## src/rtl/cpack_match_engine.sv

```systemverilog
// Two-stage dictionary match engine: stage 1 registers per-entry byte-match codes, stage 2 picks the best.
// Optional macro CPACK_ZERO_DETECT_EN flags all-zero words and keeps them out of the dictionary.
module cpack_match_engine #(
  parameter int DICT_ENTRY = 16,
  parameter int LOC_W      = $clog2(DICT_ENTRY)
) (
  input  logic              i_clk,
  input  logic              i_reset,
  input  logic              i_flush,
  input  logic              i_in_valid,
  output logic              o_in_ready,
  input  logic [31:0]       i_in_word,
  output logic              o_out_valid,
  input  logic              i_out_ready,
  output logic [31:0]       o_out_word,
  output logic [1:0]        o_type,
  output logic [LOC_W-1:0]  o_location,
  output logic              o_zero,
  output logic [LOC_W:0]    o_dict_count
);

  logic [31:0]                 dict_q [DICT_ENTRY];
  logic [DICT_ENTRY-1:0]       dvld_q;
  logic [LOC_W-1:0]            wr_ptr_q;
  logic [LOC_W:0]              cnt_q;

  logic                        s1_vld_q;
  logic [31:0]                 s1_word_q;
  logic [DICT_ENTRY-1:0][1:0]  s1_code_q;

  logic                        out_vld_q;
  logic [31:0]                 out_word_q;
  logic [1:0]                  type_q;
  logic [LOC_W-1:0]            loc_q;

  logic                        adv1, adv2, accept, push, full_hit, in_zero;
  logic [DICT_ENTRY-1:0][1:0]  code_d;
  logic [DICT_ENTRY-1:0]       full_vec;
  logic [1:0]                  best_t;
  logic [LOC_W-1:0]            best_l;

  assign adv2       = ~out_vld_q | i_out_ready;
  assign adv1       = ~s1_vld_q | adv2;
  assign o_in_ready = adv1;
  assign accept     = i_in_valid & adv1;

`ifdef CPACK_ZERO_DETECT_EN
  logic s1_zero_q, zero_q;
  assign in_zero = (i_in_word == 32'd0);
  always_ff @(posedge i_clk) begin
    if (i_reset) begin
      s1_zero_q <= 1'b0;
      zero_q    <= 1'b0;
    end else begin
      if (accept)             s1_zero_q <= in_zero;
      if (adv2 && s1_vld_q)   zero_q    <= s1_zero_q;
    end
  end
  assign o_zero = zero_q;
`else
  assign in_zero = 1'b0;
  assign o_zero  = 1'b0;
`endif

  // Leading-byte match length from the MSB, one comparator per entry.
  for (genvar g = 0; g < DICT_ENTRY; g++) begin : g_cmp
    logic [3:0] eq;
    logic [1:0] code_raw;
    for (genvar b = 0; b < 4; b++) begin : g_byte
      assign eq[b] = (dict_q[g][8*b +: 8] == i_in_word[8*b +: 8]);
    end
    always_comb begin
      code_raw = 2'b00;
      if (dvld_q[g]) begin
        if (&eq)           code_raw = 2'b11;
        else if (&eq[3:1]) code_raw = 2'b10;
        else if (&eq[3:2]) code_raw = 2'b01;
      end
    end
    assign full_vec[g] = dvld_q[g] & (&eq);
    assign code_d[g]   = in_zero ? 2'b00 : code_raw;
  end

  assign full_hit = |full_vec;
  assign push     = accept & ~i_flush & ~full_hit & ~in_zero;

  always_ff @(posedge i_clk) begin
    if (i_reset) begin
      dvld_q   <= '0;
      wr_ptr_q <= '0;
      cnt_q    <= '0;
    end else if (i_flush) begin
      dvld_q   <= '0;
      wr_ptr_q <= '0;
      cnt_q    <= '0;
    end else if (push) begin
      dvld_q[wr_ptr_q] <= 1'b1;
      wr_ptr_q         <= wr_ptr_q + 1'b1;
      if (cnt_q != (LOC_W+1)'(DICT_ENTRY)) cnt_q <= cnt_q + 1'b1;
    end
  end

  // Entry data is qualified by dvld_q, so it needs no reset.
  always_ff @(posedge i_clk) begin
    if (push) dict_q[wr_ptr_q] <= i_in_word;
  end

  always_ff @(posedge i_clk) begin
    if (i_reset) begin
      s1_vld_q  <= 1'b0;
      s1_word_q <= '0;
      s1_code_q <= '0;
    end else if (adv1) begin
      s1_vld_q <= i_in_valid;
      if (i_in_valid) begin
        s1_word_q <= i_in_word;
        s1_code_q <= code_d;
      end
    end
  end

  // Strict '>' keeps the lowest index on ties.
  always_comb begin
    best_t = 2'b00;
    best_l = '0;
    for (int i = 0; i < DICT_ENTRY; i++) begin
      if (s1_code_q[i] > best_t) begin
        best_t = s1_code_q[i];
        best_l = LOC_W'(i);
      end
    end
  end

  always_ff @(posedge i_clk) begin
    if (i_reset) begin
      out_vld_q  <= 1'b0;
      out_word_q <= '0;
      type_q     <= 2'b00;
      loc_q      <= '0;
    end else if (adv2) begin
      out_vld_q <= s1_vld_q;
      if (s1_vld_q) begin
        out_word_q <= s1_word_q;
        type_q     <= best_t;
        loc_q      <= best_l;
      end
    end
  end

  assign o_out_valid  = out_vld_q;
  assign o_out_word   = out_word_q;
  assign o_type       = type_q;
  assign o_location   = loc_q;
  assign o_dict_count = cnt_q;

endmodule

```

## config.mk

```make
export PLATFORM = ihp-sg13g2
export DESIGN_NAME = cpack_match_engine
export DESIGN_NICKNAME = d
export VERILOG_FILES = /design/src/rtl/cpack_match_engine.sv
export SDC_FILE = /design/constraint.sdc
export NUM_CORES = 1
export LEC_CHECK = 0
export ABC_AREA = 1
export BUFFER_PORTS_ARGS = -buffer_cell sg13g2_buf_2
export CAP_MARGIN = 5
export CELL_PAD_IN_SITES_DETAIL_PLACEMENT = 2
export CELL_PAD_IN_SITES_GLOBAL_PLACEMENT = 2
export CORE_MARGIN = 20
export CORE_UTILIZATION = 42
export CTS_CLUSTER_DIAMETER = 100
export DETAILED_ROUTE_END_ITERATION = 10
export HOLD_SLACK_MARGIN = 0.15
export PLACE_DENSITY_LB_ADDON = 0.3
export SYNTH_ARGS = -nofsm -noshare
export SYNTH_HDL_FRONTEND = slang
export SYNTH_SLANG_ARGS = --single-unit
```

## constraint.sdc

```tcl
create_clock -name i_clk -period 2.6 [get_ports i_clk]
set_input_delay 0.13 -clock i_clk [delete_from_list [all_inputs] [get_ports i_clk]]
set_output_delay 0.13 -clock i_clk [all_outputs]
set_load 0.05 [all_outputs]
```

# Yosys cells after proc, flatten, opt, wreduce, memory -nomap -nowiden
# Memories as Yosys holds them, arrays and structs flattened.
# Cells that the tools add are included.
[word_totals] wordCells=290 in_bits=37 out_inout_bits=46 register_bits=129 mem_bits_rw=512 mem_count=1
[memory_table] memory="dict_q" depth=16 word_bits=32 read_ports=16 rd_clocked_by_memory_dff=0 wr=1 line="22" text="logic [31:0] dict_q [DICT_ENTRY];"
[op_classes] n_reduce_logical=54 n_mux=99 bitwise=26 n_addsub=2 order_cmp=18 eq_ne=65
[op_table] operator="equality test 8 bit" n=64
[op_table] operator="two-way mux 2 bit" n=64
[op_table] operator="AND reduction 4 bit" n=16
[op_table] operator="two-way mux 4 bit" n=14
[op_table] operator="AND reduction 3 bit" n=16
[op_table] operator="AND reduction 2 bit" n=19
[op_table] operator="greater-than comparator 2 bit" n=15
[op_table] operator="two-way mux 1 bit" n=20
[op_table] operator="AND 1 bit" n=19
[op_table] operator="OR 16 bit" n=1
[op_table] operator="OR reduction 16 bit" n=1
[op_table] operator="adder 5 x 1 -> 5 bit, second input constant" n=1
[op_table] operator="< comparator 4 x 5 -> 1 bit, second input constant" n=1
[op_table] operator="!= test 5 bit, second input constant" n=1
[op_table] operator="adder 4 x 1 -> 4 bit, second input constant" n=1
[op_table] operator="demux 1 bit (select 4 bit)" n=1
[op_table] operator=">= comparator 4 x 1 -> 1 bit, second input constant" n=1
[op_table] operator="NOT 1 bit" n=4
[op_table] operator="greater-than comparator 2 x 1 -> 1 bit, second input constant" n=1
[op_table] operator="OR 1 bit" n=2
[op_table] operator="OR reduction 2 bit" n=1
[op_table] operator="logical AND 1 bit" n=1

# Longest topological paths before layout
# Gate-level depths: netlist of the first run.
[depth] ltp_word=32 depth_mapped=33 depth_no_buf=33

# Worst setup path after synthesis of the first run
# OpenSTA, ideal clock, no wires.
[synth_path] kind="register -> register" startpoint="register s1_code_q[3] (netlist bit)" endpoint="register loc_q[0], in the netlist o_location[0]" setup_time_ns=0.118 path_stages_with_launch=32 arrival_ns=1.940 n_path_buf=0 period_less_slack_ns=2.058 setup_slack_ns=0.542 path_cell_list="dfrbpq_1 > nor2_2 > inv_2 > nor2_2 > inv_2 > nor2_2 > inv_2 > nor2_2 > inv_2 > nor2_2 > inv_2 > nor2_2 > inv_2 > nor2_2 > inv_2 > nor2_2 > inv_2 > nor2_2 > inv_2 > nor2_2 > inv_2 > nor2_2 > inv_2 > nor2_2 > inv_2 > nor2_2 > o21ai_1 > inv_1 > nand3_1 > nand3_1 > nor2b_1 > nor2b_2"
[synth_between] elab_chain_cells=30
[synth_rtl] item="start: declaration" line="29" text="logic [DICT_ENTRY-1:0][1:0] s1_code_q;"
[synth_rtl] item="start signal: assignment" line="117" text="s1_code_q <= code_d;"
[synth_rtl] item="greater-than comparator 2 bit" line="127" text="if (s1_code_q[i] > best_t) begin"
[synth_rtl] item="two-way mux 2 bit" line="127"
[synth_rtl] item="greater-than comparator 2 bit" line="127"
[synth_rtl] item="two-way mux 2 bit" line="127"
[synth_rtl] item="greater-than comparator 2 bit" line="127"
[synth_rtl] item="two-way mux 2 bit" line="127"
[synth_rtl] item="greater-than comparator 2 bit" line="127"
[synth_rtl] item="two-way mux 2 bit" line="127"
[synth_rtl] item="[... 14 more ...]"
[synth_rtl] item="greater-than comparator 2 bit" line="127"
[synth_rtl] item="two-way mux 2 bit" line="127"
[synth_rtl] item="greater-than comparator 2 bit" line="127"
[synth_rtl] item="two-way mux 2 bit" line="127"
[synth_rtl] item="greater-than comparator 2 bit" line="127"
[synth_rtl] item="two-way mux 2 bit" line="127"
[synth_rtl] item="greater-than comparator 2 bit" line="127"
[synth_rtl] item="two-way mux 4 bit (*)" line="127"
[synth_rtl] item="end signal: assignment" line="145" text="loc_q <= best_l;"
[synth_rtl] item="end: declaration" line="34" text="logic [LOC_W-1:0] loc_q;"
# Every way passes the cells marked *; elsewhere a longest branch is shown, timed or not.
# A chain may end at the register's enable or synchronous reset.

# Final worst setup path of the first run
[layout_path] startpoint="input port i_in_word[28]" endpoint="memory dict_q[15][17]"
[layout_between] elab_chain_cells=8
[layout_rtl] item="start: declaration" line="12" text="input logic [31:0] i_in_word,"
[layout_rtl] item="equality test 8 bit" line="70" text="assign eq[b] = (dict_q[g][8*b +: 8] == i_in_word[8*b +: 8]);"
[layout_rtl] item="AND reduction 4 bit" line="80" text="assign full_vec[g] = dvld_q[g] & (&eq);"
[layout_rtl] item="AND 1 bit" line="80"
[layout_rtl] item="OR reduction 16 bit (*)" line="84" text="assign full_hit = |full_vec;"
[layout_rtl] item="NOT 1 bit (*)" line="85" text="assign push = accept & ~i_flush & ~full_hit & ~in_zero;"
[layout_rtl] item="AND 1 bit (*)" line="85"
[layout_rtl] item="two-way mux 1 bit (*)" line="105" text="if (push) dict_q[wr_ptr_q] <= i_in_word;"
[layout_rtl] item="two-way mux 1 bit (not written as such) (*)" line="105"
[layout_rtl] item="end: declaration" line="22"
# Marked as above.

==> results.toml, run 1 <==
[sta]
timing.final.ws_setup_ns = -0.01464
final-hold-violation-count = 0
hold_ws_ns = 0.2200
fin_skew_ns = 0.01901
finalMaxSlewViolations = 0
max_slew_margin = 0.8349
setup_viol = 1
rsz0062_at_grt = "true"
period_share = 1.006
tns_ns = -0.01464
worstMarginPinSlew_ns = 0.4139
drv_fanout = 1
fin_crit_ns = 2.615
max_freq_mhz = 382.5

[die]
initial_core_util = 0.4273
rows = 96
ios = 83
n_tap_cell = 0
dieWidth_um = 408.9
dieHeight_um = 408.9
fp.dieArea_um2 = 167200
core_area_um2 = 133800

[worst_setup_path]
slowest_stage = "dlygate4sd3_1"
r2r_cells = 20
worstPathArrival_ns = 2.78
cp-start-kind = "input port"
cpPeakStageDelay_ns = 0.41
crit_path_end_kind = "register"
crit_path_max_fanout = 7
worstSetupPathType = "in2reg"
r2r_end = "dict_q[15][17]"
r2r-start = "dict_q[13][24]"
crit_chain = "buf_2, inv_2, dlygate4sd3_1, buf_1, nand2_1, o21ai_1, nand2b_1, nor4_1, nand4_1, nor4_1, buf_1, nand2_1, o21ai_1, nor4_2, and2_2, buf_8, nand3_1, buf_4, buf_8, buf_8, buf_2, nand2_2, o21ai_1"
rrSetupSlack_ns = 0
required_ns = 2.77

[cts]
clock_latency_ns = 0.36
cts.sinks = 641
cts_inserted_buffers = 98
cts_root_buf = "buf_16"
clockBufferDepth = 3
htreeDepth = 4
cts_tree = "done"
cts.clk_slew.worst_paths_ns = 0.03

[yosys]
synth_most_common_cell = "nand2_1"
syn-cell-area_um2 = 57160
ys_warn_count = 1
synth_ff_type = "dfrbpq_1"
synth_xor_xnor_area_share = 0.08507
synthMuxAreaShare = 0
synth_area_leaders = "dfrbpq_1, o21ai_1, nand2_1"
synthTopCellsByCount = "nand2_1, o21ai_1, dfrbpq_1"
ys_seq_elements = 641
synth_comb_area_leader = "simple AND/OR/NAND/NOR gates"
yosysUniqueCellTypes = 33
yosys.area.top_type = "dfrbpq_1"
synth.top_cell.area_share = 0.5493
avgSynthCellArea_um2 = 16.55
synthCells = 3454
synthSimpleGateAreaFrac = 0.1601
ys_seq_area_frac = 0.5493
synth_compound_area_frac = 0.1425

[routing]
ant_nets = 0
route.detailed.drc = 0
via_per_inst = 6.075
vias = 28127
routed_wl_um = 165800
wire_per_inst_um = 35.81
drt_iter0_drc = 1589
drt-pass1-iter-count = 5

[run]
maxCapViolations = 0

[power_and_ir_drop]
ir_drop_mv = 20.38
total_power_mw = 25.10
p_leak_nw = 4162
p_per_area_nw_per_um2 = 342.2

[worst_hold_path]
hold_start = "i_in_word[18]"
hold_depth = 4
hp-class = "in2reg"
worstHoldEndpoint = "dict_q[15][18]"

[layout]
antennaDiodeCount = 0
nFillCells = 8094
syn2layout_area_growth_pct = 28.29
drive_gt1_frac = 0.1311
nets = 4651

[global_route]
grt_use_total = 0.1242
grt_pass1_vias = 29425
grt-ovfl-total = 0
grt_max_degree = 17
grt_pass1_wl_um = 237800
antenna_found_initial = 0

[placed_design]
dp_hpwl_um = 116100
place_congestion = 0.4701
pre_cts_slack_ns = -0.2990
io_buffers = 81

[outcome]
status = "finished, violations left"
violations = "max-fanout violations, negative setup slack"
-- registers in the layout (all words and copies together), names as in the netlist --
| register | cells |
|---|---|
| dict_q | 512 |
| o_out_word | 32 |
| s1_code_q | 32 |
| s1_word_q | 32 |
| dvld_q | 16 |
| o_dict_count | 5 |
| o_location | 4 |
| wr_ptr_q | 4 |
| o_type | 2 |
| o_out_valid | 1 |
| s1_vld_q | 1 |
-- routing by layer --
metal | GRT usage | vias up | wire (µm)
Metal5 | 0 | - | 0
Metal4 | 0.003711 | 0 | 5762
Metal3 | 0.1797 | 685 | 64970
Metal2 | 0.3285 | 13734 | 95090
Metal1 | - | 13708 | -
-- critical path, delay by kind of cell --
| family | cells | cell delay (ns) |
|---|---|---|
| and+or+nand+nor | 10 | 1.05 |
| buffers and inverters | 10 | 1.30 |
| AOI/OAI and AO/OA | 3 | 0.31 |
-- logic make-up after synthesis --
kind of cell	count (synthesis)
other	2
DFF	641
buffers and inverters	471
AOI/OAI and AO/OA	873
xor gates and xnor gates	335
and+or+nand+nor	1132
-- timing repair --
| item | 4_1_cts | 5_1_grt |
|---|---|---|
| endpoints found under the hold margin | 28 | 0 |
| endpoints found under the setup margin | 486 | 455 |
| gates resized for setup | 10 | 132 |
| pin swaps | 3 | 22 |
| setup buffers | 0 | 33 |
| hold buffers | 13 | 0 |
-- worst max path at each step --
stage                         from              to  slack (ns)
global placement     i_in_word[24]     wr_ptr_q[3]       -0.25
global route        dict_q[13][24]  dict_q[15][17]       -0.18
finish               i_in_word[28]  dict_q[15][17]       -0.01
detailed placement   i_in_word[18]     wr_ptr_q[3]       -0.30
floorplan             s1_code_q[3]   o_location[0]        0.54
CTS                 dict_q[13][24]   dict_q[6][20]       0.009
-- layout by cell type (no fill, tap or decap), drive strengths merged --
master | Yosys | routed
nor2 | 120 | 120
or2 | 4 | 4
nand2b | 53 | 53
buf | 286 | 807
nor2b | 35 | 35
tiehi | 1 | 641
a22oi | 47 | 47
dlygate4sd2 | 0 | 1
a221oi | 25 | 25
nor4 | 58 | 58
xor2 | 140 | 140
a21oi | 143 | 143
and3 | 3 | 3
dfrbpq | 641 | 641
nand3b | 8 | 8
tielo | 1 | 1
inv | 185 | 187
a21o | 2 | 2
and2 | 4 | 4
xnor2 | 195 | 195
nand2 | 693 | 693
nor3 | 32 | 32
o21ai | 656 | 656
nand4 | 69 | 69
dlygate4sd3 | 0 | 12
nand3 | 50 | 50
and4 | 3 | 3
-- area by class of cell --
cell class	instances	area, µm²	share of cell area
tie	642	4659	0.06353
timing repair buffer	706	8618	0.1175
inverter	185	1041	0.01420
clock buffer	114	5171	0.07051
multi-input combinational	2340	22430	0.3058
clock inverter	2	10.89	0.0001484
sequential	641	31410	0.4283
-- power by group --
group          internal [mW]  switching, mW  total (mW)
clock network           6.36           3.30        9.66
logic                  0.507           1.01        1.52
registers               13.8          0.151        13.9
-- metrics by stage --
stage	instances	area, µm²	utilization
final	4630	73340	0.5482
after CTS	4604	72350	0.5409
after detailed placement	4475	66900	0.5001
after global placement	4475	66900	0.5001
after floorplan	4094	61810	-
after global routing	4630	73340	0.5482
No activity file was read; power rests on OpenSTA's default activity.
==> run 2: changes to the inputs <==
- BUFFER_PORTS_ARGS: -buffer_cell sg13g2_buf_2 -> unset
- CORE_UTILIZATION: 42 -> 43
- CTS_CLUSTER_DIAMETER: 100 -> 40
- DONT_BUFFER_PORTS: unset -> 1
==> run 2 against run 1 <==
The run still ends with max-fanout violations, negative setup slack unresolved; setup slack got worse by 0.32 ns; critical path depth rose by 9; maximum frequency fell by 11%; final area rose by 14%; worst hold slack got worse by 0.034 ns; core utilization rose by 9.1 points; total power rose by 35%; first-iteration DRC count rose to 2.8 times the previous value; sequential power barely moved; clock power rose by 88%; clock skew rose by 0.0036 ns; global-route usage rose by 4.3 points; critical endpoint is now o_location[3].
==> results.toml, run 2 (same netlist as run 1, synthesis figures left out) <==
[die]
dieWidth_um = 404.6
fp.dieArea_um2 = 163700
rows = 95
ios = 83
initial_core_util = 0.4369
dieHeight_um = 404.6
core_area_um2 = 130800
n_tap_cell = 0

[worst_setup_path]
required_ns = 2.89
worstSetupPathType = "reg2reg"
crit_path_end_kind = "register"
crit_path_max_fanout = 3
cp-start-kind = "register"
cpMostUsedCell = "nor2_2"
cpPeakStageDelay_ns = 0.20
worstPathArrival_ns = 3.22
slowest_stage = "dfrbpq_2"

[cts]
htreeDepth = 5
cts.sinks = 641
cts_tree = "done"
cts_inserted_buffers = 192
cts.clk_slew.worst_paths_ns = 0.02
clock_latency_ns = 0.42
clockBufferDepth = 4
cts_root_buf = "buf_16"

[sta]
rsz0062_at_grt = "true"
finalMaxSlewViolations = 0
timing.final.ws_setup_ns = -0.3301
setup_viol = 447
drv_fanout = 1
worstMarginPinSlew_ns = 0.5741
hold_ws_ns = 0.1859
max_freq_mhz = 341.3
period_share = 1.127
max_slew_margin = 0.7710
fin_crit_ns = 2.930
final-hold-violation-count = 0
fin_skew_ns = 0.02262

[routing]
vias = 35969
drt-metal2-wl_um = 138700
routed_wl_um = 268000
drt-pass1-iter-count = 5
wire_per_inst_um = 55.70
route.detailed.drc = 0
metal4_length_um = 37010
wl_metal3_um = 91760
ant_nets = 0
drt_iter0_drc = 4406
via_per_inst = 7.475

[layout]
postLayoutCellArea_um2 = 83580
largest_register = "dict_q"
largest_reg_flops = 512
layout_common_cells = "o21ai_1, tiehi, dfrbpq_1, nand2_1, nand2_2"
nets = 4739
utilization = 0.6388
layout_commonest_cell = "o21ai_1"
syn2layout_area_growth_pct = 46.20
drive_gt1_frac = 0.2111
nFillCells = 6911
antennaDiodeCount = 0
register_area_um2 = 31420
multi_input_area_um2 = 23640

[run]
maxCapViolations = 0

[power_and_ir_drop]
pwr-share-seq = 0.415
intPower_mw = 26.83
p_leak_nw = 3665
clockPowerShare = 0.536
p_per_area_nw_per_um2 = 405.7
power_switching_mw = 7.073
ir_drop_mv = 26.71
pwr-share-comb = 0.049
switching_share = 0.2086

[outcome]
violations = "max-fanout violations, negative setup slack"
status = "finished, violations left"

[global_route]
grt_pass1_vias = 32209
antenna_found_initial = 2
grt-ovfl-total = 0
grt_use_total = 0.1675
grt_pass1_wl_um = 305100
grt_max_degree = 22

[worst_hold_path]
hp-class = "in2reg"

[placed_design]
io_buffers = 0
pre_cts_slack_ns = -0.3803
dp_hpwl_um = 107500
place_area_um2 = 64780
place_congestion = 0.4742
## run 2: area by class of cell
cell class | instances | share of cell area
clock buffers | 230 | 0.1201
clock inverters | 74 | 0.006404
inverters | 185 | 0.01257
multi-input cells | 2340 | 0.2829
flip-flops and latches | 641 | 0.3759
tie cells | 642 | 0.05575
repair buffers | 700 | 0.1463
## run 2: power by group through the flow
stage / clock network [mW] / logic [mW] / registers, mW
finish: 18.2 / 1.67 / 14.1
global route: 18.5 / 1.76 / 14.1
detailed placement: 0 / 1.06 / 14.1
CTS: 17.4 / 1.23 / 14.0
global placement: 0 / 1.02 / 14.1
floorplan: 0 / 0.830 / 14.0
## run 2: layer usage
metal	vias up	GRT usage	part of all wire
Metal1	13967	-	-
Metal2	18920	0.4599	0.52
Metal3	3009	0.2110	0.34
Metal4	73	0.02777	0.14
Metal5	-	0	0.0022
## run 2: timing repair
action	in CTS	in global routing
hold buffers	75	2
hold endpoints to repair	175	2
setup buffers	9	172
gates resized for setup	28	701
setup endpoints to repair	55	543
pin swaps	13	61
## run 2: worst max-delay path: cells and delay by family (launching register included)
family	cells	cell delay, ns
compound gates	1	0.14
buf+inv	14	0.90
flops	1	0.20
simple gates	17	1.54
## run 2: per-stage QoR
stage / setup TNS, ns / total power [mW] / instances
after floorplan: 0 / 14.87 / 4094
after global placement: 0 / 15.10 / 4265
after detailed placement: -2.676 / 15.16 / 4267
after CTS: 0 / 32.62 / 4655
after global routing: -146.36 / 34.29 / 4812
final: -43.52 / 33.90 / 4812
## run 2: final timing paths
kind | end | slack (ns) | cells past startpoint | start
setup reg to reg | o_location[3] | -0.33 | 32 | s1_code_q[1]
hold reg to reg | dict_q[1][7] | 0.29 | 2 | dict_q[1][7]
setup / recovery | o_location[3] | -0.33 | 32 | s1_code_q[1]
hold / removal | dict_q[11][25] | 0.19 | 3 | i_in_word[25]
==> run 3: changes to the inputs <==
- clock period: 2.6 -> 2.9 ns (I/O delays scaled with it)
==> run 3 against run 2 <==
Critical path depth increased by 1; clock power decreased by 11%; highest routed layer unchanged; total power decreased by 11%; largest power group unchanged; final area decreased by 9.3%; die area unchanged; the run still ends with max-fanout violations, negative setup slack unresolved; worst hold slack got worse by 0.037 ns.
==> results.toml, run 3 (same netlist as run 1, synthesis figures left out) <==
[cts]
clockBufferDepth = 4
cts.clk_slew.worst_paths_ns = 0.02
cts_inserted_buffers = 196
clock_latency_ns = 0.44
cts.sinks = 641
cts_root_buf = "buf_16"
htreeDepth = 5
cts_tree = "done"

[layout]
largest_reg_flops = 512
layout_commonest_cell = "nand2_1"
nets = 4552
layout_common_cells = "nand2_1, o21ai_1, tiehi, dfrbpq_1, buf_1"
drive_gt1_frac = 0.1097
antennaDiodeCount = 0
syn2layout_area_growth_pct = 32.61
utilization = 0.5794
largest_register = "dict_q"
finalNonFillerCells = 4631
postLayoutCellArea_um2 = 75810

[placed_design]
dp_hpwl_um = 105800
place_congestion = 0.4759
dp.cells = 4216
place_area_um2 = 63220
pre_cts_slack_ns = 0.1041
io_buffers = 0

[global_route]
grt_pass1_vias = 31470
grt_use_total = 0.1592
grt_max_degree = 22
grt-busiest-layer = "Metal2"
grt_util_metal4 = 0.02324
grt-ovfl-total = 0
grtUsagemetal3 = 0.2059
use_metal2 = 0.4332
grt_pass1_wl_um = 291600
antenna_found_initial = 0

[run]
maxCapViolations = 0

[worst_setup_path]
slowest_stage = "dfrbpq_2"
r2r_end = "o_location[3]"
r2r-start = "s1_code_q[1]"
path_delay_family = "simple AND/OR/NAND/NOR gates"
startpoint = "s1_code_q[1]"
path_depth = 33
critical_path.endpoint = "o_location[3]"
crit_path_max_fanout = 4
path_buf_inv = 14
worstSetupPathType = "reg2reg"
r2r_cells = 33
cp-start-kind = "register"
required_ns = 3.19
rrSetupSlack_ns = -0.12
crit_path_end_kind = "register"
worstPathArrival_ns = 3.32
cpPeakStageDelay_ns = 0.22

[routing]
drt-pass1-iter-count = 5
route.detailed.drc = 0
routed_wl_um = 221300
vias = 32367
drt_iter0_drc = 3032
wire_per_inst_um = 47.78
via_per_inst = 6.989
ant_nets = 0

[sta]
drv_fanout = 1
final-hold-violation-count = 0
finalMaxSlewViolations = 0
rsz0062_at_grt = "true"
period_share = 1.042
hold_ws_ns = 0.1486
timing.final.ws_setup_ns = -0.1217
tns_ns = -1.567
fin_crit_ns = 3.022
max_slew_margin = 0.7627
max_freq_mhz = 330.9
fin_skew_ns = 0.02825
setup_viol = 45
worstMarginPinSlew_ns = 0.5949

[power_and_ir_drop]
p_per_area_nw_per_um2 = 396.1
ir_drop_mv = 19.39
p_leak_nw = 3955
total_power_mw = 30.03

[die]
core_area_um2 = 130800
ios = 83
n_tap_cell = 0
initial_core_util = 0.4369
dieHeight_um = 404.6
dieWidth_um = 404.6
rows = 95
fp.dieArea_um2 = 163700

[outcome]
violations = "max-fanout violations, negative setup slack"
status = "finished, violations left"

[worst_hold_path]
hp-class = "in2reg"
[run 3: repair_timing]
action                     in CTS  in global routing
hold buffers                   68                  6
gates resized for setup         0                 72
hold endpoints to repair      147                  8
setup buffers                   0                 23
setup endpoints to repair       0                507
[run 3: power breakdown]
| part | total, mW | internal [mW] | switching, mW |
|---|---|---|---|
| logic | 1.25 | 0.395 | 0.854 |
| clock network | 16.2 | 11.5 | 4.73 |
| registers | 12.6 | 12.4 | 0.227 |
[run 3: worst register-to-register path: cells and delay by family (launching register included)]
kind	cells	stage delay, ns
flops	1	0.22
buf+inv	14	0.79
compound gates	1	0.13
simple gates	18	1.74
[run 3: layout make-up]
type                            instances  area, µm²
Sequential cell                       641      31410
Clock inverter                         72      509.8
Tie cell                              642       4659
Fill cell                            7516      55020
Multi-Input combinational cell       2340      22370
Timing Repair Buffer                  509       5507
Inverter                              185       1052
Clock buffer                          242      10300
[run 3: worst min path at each step]
stage / cells after the start / endpoint / slack, ns / start
final: 4 / s1_code_q[1] / 0.15 / i_in_word[18]
after global routing: 5 / s1_code_q[22] / 0.12 / i_in_word[18]
after CTS: 5 / s1_code_q[1] / 0.15 / i_in_word[28]
after detailed placement: 1 / o_out_valid / 0.22 / i_reset
after global placement: 1 / s1_vld_q / 0.21 / i_reset
after floorplan: 2 / dict_q[0][16] / 0.27 / dict_q[0][16]
[run 3: layer usage]
| metal | share of wire | wire length, µm | up-vias |
|---|---|---|---|
| Metal1 | - | - | 13640 |
| Metal2 | 0.54 | 119600 | 16690 |
| Metal3 | 0.36 | 79040 | 2022 |
| Metal4 | 0.10 | 22470 | 15 |
| Metal5 | 0.00061 | 134 | - |
